[config.mk]
export PLATFORM = asap7
export DESIGN_NAME = wb_arbiter
export DESIGN_NICKNAME = d
export VERILOG_FILES = /design/src/rtl/wb_arbiter.sv
export SDC_FILE = /design/constraint.sdc
export NUM_CORES = 1
export LEC_CHECK = 0
export BUFFER_PORTS_ARGS = -buffer_cell BUFx2_ASAP7_75t_R
export CORE_MARGIN = 1.5
export CORE_UTILIZATION = 24
export CORNER = BC
export CTS_CLUSTER_DIAMETER = 15
export DETAILED_ROUTE_END_ITERATION = 8
export PLACE_DENSITY_LB_ADDON = 0.15
export SLEW_MARGIN = 0
export SYNTH_ARGS = -nofsm -noshare
export SYNTH_HDL_FRONTEND = slang
export SYNTH_SLANG_ARGS = --single-unit
[constraint.sdc]
# times in ps, capacitances in fF
create_clock -name clk -period 400 [get_ports clk]
set_input_delay 40 -clock clk [delete_from_list [all_inputs] [get_ports clk]]
set_output_delay 40 -clock clk [all_outputs]
set_load 1 [all_outputs]
[src/rtl/wb_arbiter.sv]
// Writeback arbiter: picks one of ALU/load results per cycle, extends load data, registers the RF write port.
// Latency 1 cycle; readies are combinational, load has priority unless the ALU has starved STARVE_LIMIT cycles.
module wb_arbiter #(
  parameter int unsigned STARVE_LIMIT = 4
) (
  input  logic        clk,
  input  logic        rst_n,
  input  logic        alu_valid,
  output logic        alu_ready,
  input  logic [4:0]  alu_rd,
  input  logic [63:0] alu_data,
  input  logic        ld_valid,
  output logic        ld_ready,
  input  logic [4:0]  ld_rd,
  input  logic [63:0] ld_data,
  input  logic [1:0]  ld_size,
  input  logic        ld_unsigned,
  output logic        write_enable,
  output logic [4:0]  waddr,
  output logic [63:0] wdata,
  output logic [63:0] retired
);

  localparam logic [3:0] LP_LIMIT = 4'(STARVE_LIMIT);

  logic [3:0]  r_starve;
  logic        r_we;
  logic [4:0]  r_waddr;
  logic [63:0] r_wdata;
  logic [63:0] r_retired;

  logic        w_ld_ready;
  logic        w_alu_ready;
  logic        w_accept;
  logic        w_starved;
  logic [4:0]  w_win_rd;
  logic [63:0] w_win_data;
  logic [63:0] w_ld_ext;

  assign w_starved   = (r_starve == LP_LIMIT);
  assign w_ld_ready  = ld_valid & ~(alu_valid & w_starved);
  assign w_alu_ready = alu_valid & ~w_ld_ready;
  assign w_accept    = w_ld_ready | w_alu_ready;

  always_comb begin
    w_ld_ext = ld_data;
    case (ld_size)
      2'b00:   w_ld_ext = {{56{~ld_unsigned & ld_data[7]}},  ld_data[7:0]};
      2'b01:   w_ld_ext = {{48{~ld_unsigned & ld_data[15]}}, ld_data[15:0]};
      2'b10:   w_ld_ext = {{32{~ld_unsigned & ld_data[31]}}, ld_data[31:0]};
      default: w_ld_ext = ld_data;
    endcase
  end

  assign w_win_rd   = w_ld_ready ? ld_rd    : alu_rd;
  assign w_win_data = w_ld_ready ? w_ld_ext : alu_data;

  // Starvation only accumulates while the ALU is actually waiting; it saturates at the limit.
  always_ff @(posedge clk or negedge rst_n) begin
    if (!rst_n) begin
      r_starve <= 4'd0;
    end else if (alu_valid && !w_alu_ready) begin
      if (!w_starved) r_starve <= r_starve + 4'd1;
    end else begin
      r_starve <= 4'd0;
    end
  end

  always_ff @(posedge clk or negedge rst_n) begin
    if (!rst_n) begin
      r_we      <= 1'b0;
      r_waddr   <= 5'd0;
      r_wdata   <= 64'd0;
      r_retired <= 64'd0;
    end else if (w_accept) begin
      r_we      <= (w_win_rd != 5'd0);
      r_waddr   <= w_win_rd;
      r_wdata   <= w_win_data;
      r_retired <= r_retired + 64'd1;
    end else begin
      r_we      <= 1'b0;
    end
  end

  assign ld_ready     = w_ld_ready;
  assign alu_ready    = w_alu_ready;
  assign write_enable = r_we;
  assign waddr        = r_waddr;
  assign wdata        = r_wdata;
  assign retired      = r_retired;

endmodule

## Yosys cells after proc, flatten, opt, wreduce, memory -nomap -nowiden

Index checks and enable logic that the tools add are counted.

- Register bits after elaboration: 138
- Input bits: 145
- Output and inout port bits: 136
- Word-level logic and storage cells: 31

- Add/sub/neg operators: 2
- Equality and inequality tests: 4
- Multiplexer cells: 6
- Bitwise logic cells: 10
- Reductions and logical operators: 4

Operators with widths:

| operator | count |
|---|---|
| $pmux W64 S3 | 1 |
| $add A64 B1 Y64 const B | 1 |
| $mux W64 | 1 |
| $mux W4 | 2 |
| $and A1 B1 Y1 | 6 |
| $mux W5 | 1 |
| $reduce_bool A5 Y1 | 1 |
| $add A4 B1 Y4 const B | 1 |
| $eq A4 B3 Y1 const B | 1 |
| $not A1 Y1 | 3 |
| $eq A2 B1 Y1 const B | 1 |
| $eq A2 B2 Y1 const B | 1 |
| $logic_not A2 Y1 | 1 |
| $ne A2 B2 Y1 const B | 1 |
| $logic_and A1 B1 Y1 | 1 |
| $logic_not A1 Y1 | 1 |
| $mux W1 | 1 |
| $or A1 B1 Y1 | 1 |

## Logic depth before layout (Yosys ltp)

Gate-level depths: netlist (run 1).

- Depth after elaboration: 9
- Mapped depth: 8
- Mapped depth without buffers: 6

## Worst setup path before layout (run 1)

Ideal clock, no wire load.

- Path type: flip-flop to flip-flop
- Start: register r_retired[25] (netlist: retired[25])
- End: register r_retired[46] (netlist: retired[46])
- Library setup time: 15.3 ps
- Data arrival time: 210.6 ps
- Data required time: 384.7 ps
- Slack: 174.2 ps
- Cell stages (with the launch flop): 6
- Buffers on the path: 0
- Clock period less this slack: 225.8 ps
- Path through: DFFASRHQNx1 > OR4x1 > OR5x1 > OR4x1 > OR5x1 > XNOR2x1

- Cells in the longest elaborated chain, start to end: 1

Ends and longest elaborated chain:

| what | line | RTL |
|---|---|---|
| from (decl) | 30 | `logic [63:0] r_retired;` |
| from (signal assigned) | 79 | `r_retired <= r_retired + 64'd1;` |
| $add A64 B1 Y64 | 79 |  |

No other way between the ends.
A chain may end at the register's enable or synchronous reset.

## Final worst setup path (run 1)

- Start: register r_starve[0]
- End: output port ld_ready

- Cells in the longest elaborated chain, start to end: 4

Ends and longest elaborated chain:

| what | line | RTL |
|---|---|---|
| from (decl) | 26 | `logic [3:0] r_starve;` |
| from (signal assigned) | 63 | `if (!w_starved) r_starve <= r_starve + 4'd1;` |
| $eq A4 B3 Y1 | 40 | `assign w_starved = (r_starve == LP_LIMIT);` |
| $and A1 B1 Y1 | 41 | `assign w_ld_ready = ld_valid & ~(alu_valid & w_starved);` |
| $not A1 Y1 | 41 |  |
| $and A1 B1 Y1 | 41 |  |
| to (decl) | 13 | `output logic ld_ready,` |

No other way between the ends.

==> results of run 1 <==
==> synth_stat cells (all sizes together) <==
library cell / n
OA222: 1
OAI21: 2
NOR2: 12
AND4: 2
XNOR2: 61
BUF: 50
AOI21: 1
DFFASRHQN: 138
AND3: 41
AND5: 1
OR3: 73
XOR2: 1
OR2: 18
OR5: 16
NAND2: 3
AO21: 51
TIEHI: 1
AND2: 6
AO211: 1
INV: 143
OR4: 52
AO221: 4
AO32: 63
OA21: 47
==> cell families (layout without fill, tap and decap cells) <==
kind of cell / count (synthesis) / count (layout) / synth area share, %
compound gates: 170 / 170 / 16.13
simple gates: 224 / 224 / 18.80
xor+xnor: 62 / 62 / 9.041
other cells: 1 / 138 / 0.03931
buf+inv: 193 / 623 / 8.975
flops: 138 / 138 / 47.01
==> how the worst max path moves through the flow <==
stage                            startpoint                       to  slack (ps)  cells after the start
floorplan           retired[25]$_DFFE_PN0P_  retired[46]$_DFFE_PN0P_         174                      5
global placement                  alu_valid                 ld_ready          80                      7
detailed placement                alu_valid                 ld_ready          75                      7
CTS                   r_starve[0]$_DFF_PN0_                 ld_ready          32                      6
global route          r_starve[0]$_DFF_PN0_                 ld_ready          11                      6
finish                r_starve[0]$_DFF_PN0_                 ld_ready          25                      6
==> critical path: stages (launching register included) <==
cell and delay [ps]:
DFFASRHQNx1 58, NAND2x1 9, OR4x1 57, NAND2x2 28, INVx2 27, BUFx6f 26
BUFx2 29
==> layout make-up <==
cell class	instances	area share, %
Clock buffer	21	3.864
Clock inverter	11	0.7728
Inverter	143	3.965
Multi-Input combinational cell	456	30.91
Sequential cell	138	33.01
Tap cell	158	2.907
Tie cell	138	3.809
Timing Repair Buffer	448	20.76
==> per-layer routing <==
layer / GRT usage [%] / part of all wire [%]
M7: 0 / 0
M6: 0 / 0
M5: 3.661 / 5.8
M4: 3.835 / 9.1
M3: 14.16 / 48
M2: 16.21 / 37
==> repair_timing <==
item	CTS	global route
hold buffers	38	122
gates resized for setup	0	1
hold endpoints to repair	31	63
endpoints found under the setup margin	0	1
==> flip-flops by register name (all words and copies together), names as in the netlist <==
register,cells
retired,64
wdata,64
waddr,5
r_starve,4
write_enable,1
==> power by group <==
group / switching, µW / leakage (µW) / internal (µW) / total, µW
clock network: 274 / 0.00691 / 466 / 740
logic: 196 / 0.0570 / 235 / 432
registers: 52.2 / 0.0165 / 511 / 563
==> through the flow <==
stage / area [µm²] / utilization, % / setup WS (ps)
after floorplan: 117.3 / - / 174.2
after global placement: 139.4 / 30.41 / 79.66
after detailed placement: 139.4 / 30.41 / 74.76
after CTS: 149.5 / 32.62 / 31.53
after global routing: 158.5 / 34.57 / 10.83
final: 158.5 / 34.57 / 24.63
==> flow_summary.toml, run 1 <==
[outcome]
status = "finished clean"

[timing]
relSlewSlack_pct = 31.91
hold_viol_final = 0
setup_viol = 0
holdWs_ps = 3.787
tns_ps = 0
finalClockSkew_ps = 24.84
rsz0062_at_grt = "no"
finalCritPeriodShare_pct = 93.84
fmax_mhz = 2664
fin_crit_ps = 375.4
slew_viol_final = 0
tightest_slew_ps = 217.9

[global_routing]
grt_pass1_vias = 8810
grt_overflow = 0
grt_util_all_layers_pct = 7.652
grt_pass1_wl_mm = 5.594
grt_max_degree = 66

[drt]
m2Wirelength_mm = 1.486
drt-initial-drc-count = 205
vias_per_cell = 6.820
wl_per_cell_um = 2.624
antenna_left = 0
wirelength_mm = 3.970
vias = 10320
drc = 0
dr_wl_m4_um = 361
drt-pass1-iter-count = 6
dr_wl_m3_mm = 1.892

[cts]
htreeDepth = 4
postCtsSetupBuffers = 0
clk_path_buf_depth = 2
path_clk_slew_ps = 12
clk_latency_ps = 76
tritoncts = "built"
cts-root-buf = "BUFx8"
cts_buffers = 17
cts.sinks = 138

[pwr]
power_uw = 1735
leakage_uw = 0.08043
peakVddDrop_mv = 5.058
p_per_area_nw_per_um2 = 10950

[logic_synthesis]
synth_area_leaders = "DFFASRHQNx1 47%, XNOR2x2 7.6%, AO32x1 6.6%"
synth_top_area_cell = "DFFASRHQNx1"
yosys_warnings = 1
synth-seq-cells = 138
synth_cell_type_count = 29
synth_top_cell_area_share_pct = 47.01
syn_avg_cell_area_um2 = 0.1412
ys_seq_area_share_pct = 47.01
syn_inst = 788
synth_area_um2 = 111.3

[worst_setup_path]
r2r-end = "wdata[23]$_DFFE_PN0P_"
critical_path_arrival_ps = 335
required_ps = 360
path_class = "reg2out"
rr_startpoint = "r_starve[0]$_DFF_PN0_"
rrSetupSlack_ps = 80
crit_path_end_kind = "primary output"
reg2reg_depth = 7
cp-start-kind = "flip-flop"
path_max_fanout = 44

[final_layout]
ff_latch_area_um2 = 52.31
syn_to_final_growth_pct = 42.43
layout-drive-gt1-share_pct = 45.24
layoutNonFillerInstCount = 1513
layout_commonest_cell = "BUFx2"
num-fill-cells = 2375
multi_input_area_um2 = 48.99
fin_nets = 1487
layout.cells.most_common_list = "439 x BUFx2, 141 x INVx1, 138 x DFFASRHQNx1, 138 x TIEHIx1, 72 x OR3x1"
antenna_cells = 0

[floorplanning]
rows = 79
core_area_um2 = 458.4
die_area_um2 = 601.8
die_w_um = 24.53
num_io_pins = 281
die_h_um = 24.53
initial_core_util_pct = 24.27

[place]
place_inst = 1321
place_hpwl_mm = 2.815
port_buffers = 280
gp_congestion = 0.5579

[flow_run]
cap_violations = 0

[worst_hold_path]
hold_start = "ld_data[53]"
hp-class = "in2reg"
hold_depth = 4
min_to = "wdata[53]$_DFFE_PN0P_"
(Power assumes the default switching activity.)
==> run 2: changes to the inputs <==
--- a/config.mk
+++ b/config.mk
@@ -7,7 +7,7 @@
 export LEC_CHECK = 0
 export BUFFER_PORTS_ARGS = -buffer_cell BUFx2_ASAP7_75t_R
 export CORE_MARGIN = 1.5
-export CORE_UTILIZATION = 24
+export CORE_UTILIZATION = 57
 export CORNER = BC
 export CTS_CLUSTER_DIAMETER = 15
 export DETAILED_ROUTE_END_ITERATION = 8
==> run 2 against run 1 <==
Net effect:
- register-to-register slack improved by 20 ps
- maximum frequency rose by 13%
- global-route usage increased by 5.1 points
- first-iteration DRC count up 52%
- critical path depth shrank 1
- count of clock-buffer cells in the layout stayed put
- die area is 52% lower
- worst hold slack worse by 1.4 ps
- largest power group is now sequential cells
==> flow_summary.toml, run 2 (same netlist as run 1, synthesis figures left out) <==
[drt]
drt-pass1-iter-count = 4
top_layer = "M5"
wirelength_mm = 3.156
wl_per_cell_um = 2.346
dr_wl_m4_um = 530
dr_wl_m3_mm = 1.431
drc = 0
vias = 9954
m2Wirelength_um = 960
antenna_left = 0
drt-initial-drc-count = 311
vias_per_cell = 7.401

[cts]
clk_latency_ps = 63
htreeDepth = 4
clk_path_buf_depth = 2
cts.sinks = 138
cts_buffers = 17
cts_repair_resize_count = 0
path_clk_slew_ps = 12
tritoncts = "built"
cts-root-buf = "BUFx4"

[pwr]
p_per_area_nw_per_um2 = 10260
leakage_uw = 0.07338
peakVddDrop_mv = 4.047

[floorplanning]
num_io_pins = 281
initial_core_util_pct = 58.00
core_area_um2 = 191.8
die_w_um = 16.97
die_h_um = 16.97
die_area_um2 = 288.0
rows = 51

[place]
place_hpwl_mm = 2.253
port_buffers = 280
gp_congestion = 0.5691
place_ws_ps = 87.59

[timing]
fin_ws_ps = 66.91
tightest_slew_ps = 165.2
rsz0062_at_grt = "no"
hold_viol_final = 0
relSlewSlack_pct = 48.37
slew_viol_final = 0
fin_crit_ps = 333.1
finalCritPeriodShare_pct = 83.27
tns_ps = 0
setup_viol = 0
fmax_mhz = 3002
finalClockSkew_ps = 4.689

[worst_setup_path]
path_cells = "NAND2x1 > OR4x1 > NAND2x1 > INVx2 > BUFx2"
slowest_delay_ps = 57
cp-start-kind = "flip-flop"
r2r-end = "wdata[25]$_DFFE_PN0P_"
reg2reg_depth = 7
path_class = "reg2out"
path_buf_inv = 2
rr_startpoint = "r_starve[0]$_DFF_PN0_"
crit_path_end_kind = "primary output"
critical_path_arrival_ps = 293
cpMaxStageDelayCell = "DFFASRHQNx1"
crit_path_frequent_cell = "NAND2x1"
path_max_fanout = 24
required_ps = 360
rrSetupSlack_ps = 101
crit_family = "simple AND/OR/NAND/NOR gates"

[worst_hold_path]
hold_depth = 3
hold_start = "ld_data[20]"
min_to = "wdata[20]$_DFFE_PN0P_"
hp-class = "in2reg"

[final_layout]
final_util_pct = 76.47
layout.cells.most_common_list = "328 x BUFx2, 141 x INVx1, 138 x DFFASRHQNx1, 138 x TIEHIx1, 72 x OR3x1"
fin_nets = 1375
syn_to_final_growth_pct = 31.84
layout_commonest_cell = "BUFx2"
antenna_cells = 0
layout-drive-gt1-share_pct = 40.23

[global_routing]
grt_max_degree = 65
grt_pass1_wl_mm = 4.662
grt_overflow = 0
grt_pass1_vias = 8756
grt_util_all_layers_pct = 12.78

[flow_run]
cap_violations = 0

[outcome]
status = "finished clean"
-- run 2: cell types whose count changed in the layout (fill, tap and decap cells not counted), moves of 2 or more --
cell	change
BUFx8	-2
BUFx16f	-16
BUFx2	-111
BUFx10	+16
-- run 2: worst max path at each step --
| stage | from | end | slack, ps | depth (start not counted) |
|---|---|---|---|---|
| final | r_starve[0]$_DFF_PN0_ | ld_ready | 67 | 5 |
| after global routing | r_starve[0]$_DFF_PN0_ | ld_ready | 53 | 5 |
| after floorplan | retired[25]$_DFFE_PN0P_ | retired[46]$_DFFE_PN0P_ | 174 | 5 |
| after global placement | alu_valid | wdata[20]$_DFFE_PN0P_ | 93 | 8 |
| after CTS | r_starve[0]$_DFF_PN0_ | ld_ready | 71 | 5 |
| after detailed placement | alu_valid | wdata[19]$_DFFE_PN0P_ | 88 | 8 |
-- run 2: area by class of cell --
type,instances,area (µm²)
multi-input cells,456,48.93
inverters,143,6.284
fillers,976,45.14
well taps,102,2.974
clock inverters,11,1.196
flip-flops and latches,138,52.31
repair buffers,336,24.73
tie cells,138,6.036
clock buffers,21,4.243
-- run 2: worst reg2reg max path: stages (launching register included) --
cell and delay [ps]:
DFFASRHQNx1 57, NAND2x1 10, OR4x1 54, NAND2x1 37, INVx2 37, BUFx6f 32
OA21x2 42, AO32x1 23
-- run 2: report_power, final --
group	leakage, µW	switching (µW)	internal, µW	total [µW]
clock network	0.00479	232	315	546
logic	0.0521	183	212	395
registers	0.0165	53.6	510	563
total	0.0734	469	1040	1510
-- run 2: repair_timing --
item,CTS,global route
hold buffers,27,22
setup buffers,0,0
endpoints found under the hold margin,54,22
-- run 2: per-stage QoR --
stage	instances	cell area, µm²	total power, µW	hold slack, ps
floorplan	925	117.3	811.7	23.10
global placement	1264	137.7	949.5	41.59
detailed placement	1264	137.7	954.0	42.53
CTS	1323	145.1	1501	0.000006939
global route	1345	146.7	1546	0.05650
finish	1345	146.7	1505	2.385
-- run 2: layer usage --
layer,vias up,global-route usage (%)
M4,210,5.631
M7,-,0
M5,0,5.643
M3,1064,23.24
M6,0,0
M1,3498,-
M2,5182,28.98
==> run 3: changes to the inputs <==
--- a/config.mk
+++ b/config.mk
@@ -7,7 +7,7 @@
 export LEC_CHECK = 0
 export BUFFER_PORTS_ARGS = -buffer_cell BUFx2_ASAP7_75t_R
 export CORE_MARGIN = 1.5
-export CORE_UTILIZATION = 57
+export CORE_UTILIZATION = 53
 export CORNER = BC
 export CTS_CLUSTER_DIAMETER = 15
 export DETAILED_ROUTE_END_ITERATION = 8
==> constraint.sdc (replaced) <==
# times in ps, capacitances in fF
create_clock -name clk -period 350 [get_ports clk]
set_input_delay 35 -clock clk [delete_from_list [all_inputs] [get_ports clk]]
set_output_delay 35 -clock clk [all_outputs]
set_load 1 [all_outputs]
==> run 3 against run 2 <==
Net effect:
- the flow now finishes with violations (negative hold slack)
- sequential power grew 14%
- utilization shrank 3.1 points
- register-to-register slack got worse by 56 ps
- combinational power increased by 20%
- sequential cell count is the same
- non-clock buffer count grew 59
- routed wire length rose by 0.13%
- via count is 2.7% higher
- die area increased by 6.2%
- critical path type unchanged
==> flow_summary.toml, run 3 (same netlist as run 1, synthesis figures left out) <==
[final_layout]
layout_commonest_cell = "BUFx2"
syn_to_final_growth_pct = 36.48
num-fill-cells = 1093
ff_latch_area_um2 = 52.31
multi_input_area_um2 = 48.99
antenna_cells = 0
layout-drive-gt1-share_pct = 43.01
layout.cells.most_common_list = "386 x BUFx2, 141 x INVx1, 138 x DFFASRHQNx1, 138 x TIEHIx1, 72 x OR3x1"
layoutNonFillerInstCount = 1408
fin_nets = 1434
final_util_pct = 73.33

[cts]
postCtsSetupBuffers = 0
htreeDepth = 4
clk_path_buf_depth = 2
cts_buffers = 17
cts-root-buf = "BUFx4"
tritoncts = "built"
clk_latency_ps = 63
path_clk_slew_ps = 14
cts.sinks = 138

[pwr]
p_int_uw = 1241
power.switching_uw = 538.7
combPwrFrac_pct = 26.7
p_per_area_nw_per_um2 = 11720
p_clk_share_pct = 37.2
switching_share_pct = 30.27
seqPwrFrac_pct = 36.2
leakage_uw = 0.07652
peakVddDrop_mv = 3.974

[drt]
wl_per_cell_um = 2.244
drt-initial-drc-count = 239
drt-pass1-iter-count = 4
vias_per_cell = 7.260
wirelength_mm = 3.160
antenna_left = 0
vias = 10220
drc = 0

[outcome]
status = "finished with violations"
violations = "negative hold slack"

[floorplanning]
num_io_pins = 281
die_area_um2 = 305.9
initial_core_util_pct = 53.73
die_w_um = 17.49
die_h_um = 17.49
core_area_um2 = 207.1
rows = 53

[timing]
fmax_mhz = 2985
finalCritPeriodShare_pct = 95.71
tightest_slew_ps = 212.7
fin_crit_ps = 335.0
hold_viol_final = 4
setup_viol = 0
finalClockSkew_ps = 4.517
relSlewSlack_pct = 33.53
rsz0062_at_grt = "no"
holdWs_ps = -5.524
tns_ps = 0
slew_viol_final = 0

[worst_setup_path]
required_ps = 315
crit_path_end_kind = "primary output"
path_class = "reg2out"
critical_path_arrival_ps = 300
r2r-end = "wdata[22]$_DFFE_PN0P_"
rr_startpoint = "r_starve[0]$_DFF_PN0_"
rrSetupSlack_ps = 45
cp-start-kind = "flip-flop"
reg2reg_depth = 8
path_max_fanout = 46

[place]
place_hpwl_mm = 2.265
place_inst = 1270
port_buffers = 280
gp_congestion = 0.5705

[flow_run]
cap_violations = 0

[global_routing]
grt_max_degree = 68
grt_util_all_layers_pct = 12.28
grt_pass1_vias = 9254
grt_pass1_wl_mm = 4.803
grt_overflow = 0

[worst_hold_path]
hp-class = "in2async"
==> run 3: metal layers <==
metal	vias up	global-route usage, %	wire [µm]
M5	2	5.573	242
M3	1057	22.49	1405
M7	-	0	0
M1	3616	-	-
M6	0	0	0
M4	220	5.275	503
M2	5327	27.56	1008
==> run 3: power groups by stage <==
stage | clock [µW] | sequential [µW] | combinational (µW)
floorplan | 0 | 639 | 288
global placement | 0 | 652 | 435
detailed placement | 0 | 653 | 438
CTS | 665 | 643 | 472
global route | 683 | 647 | 497
finish | 661 | 643 | 475
==> run 3: what timing repair did <==
action	4_1_cts	5_1_grt
gates resized for setup	0	1
endpoints found under the hold margin	73	2
hold buffers	104	2
setup endpoints to repair	0	1
==> run 3: cell type report <==
class	instances	share of cell area [%]
tap	106	2.035
clock buffer	24	3.149
multi-input combinational	456	32.26
timing repair buffer	395	19.17
sequential	138	34.45
inverter	143	4.138
clock inverter	8	0.8257
tie	138	3.975
==> run 3: through the flow <==
stage	area [µm²]	power (µW)	setup slack [ps]
3_5_place_dp	138.0	1091	49.48
2_1_floorplan	117.3	927.6	124.2
4_1_cts	151.7	1780	5.248
3_3_place_gp	138.0	1087	52.54
6_report	151.9	1780	15.02
5_1_grt	151.9	1827	4.427
==> run 3: worst max path at each step <==
| stage | start | end | slack, ps |
|---|---|---|---|
| 2_1_floorplan | retired[25]$_DFFE_PN0P_ | retired[46]$_DFFE_PN0P_ | 124 |
| 3_3_place_gp | alu_valid | ld_ready | 53 |
| 3_5_place_dp | alu_valid | wdata[26]$_DFFE_PN0P_ | 49 |
| 4_1_cts | r_starve[0]$_DFF_PN0_ | ld_ready | 5 |
| 5_1_grt | r_starve[0]$_DFF_PN0_ | ld_ready | 4 |
| 6_report | r_starve[0]$_DFF_PN0_ | ld_ready | 15 |
==> run 3: worst max-delay path, cell delays in order, from the launching register on <==
cell and delay (ps):
DFFASRHQNx1 57, NAND2x1 9, OR4x1 57, NAND2x2 28, INVx2 25, BUFx6f 27, BUFx2 24
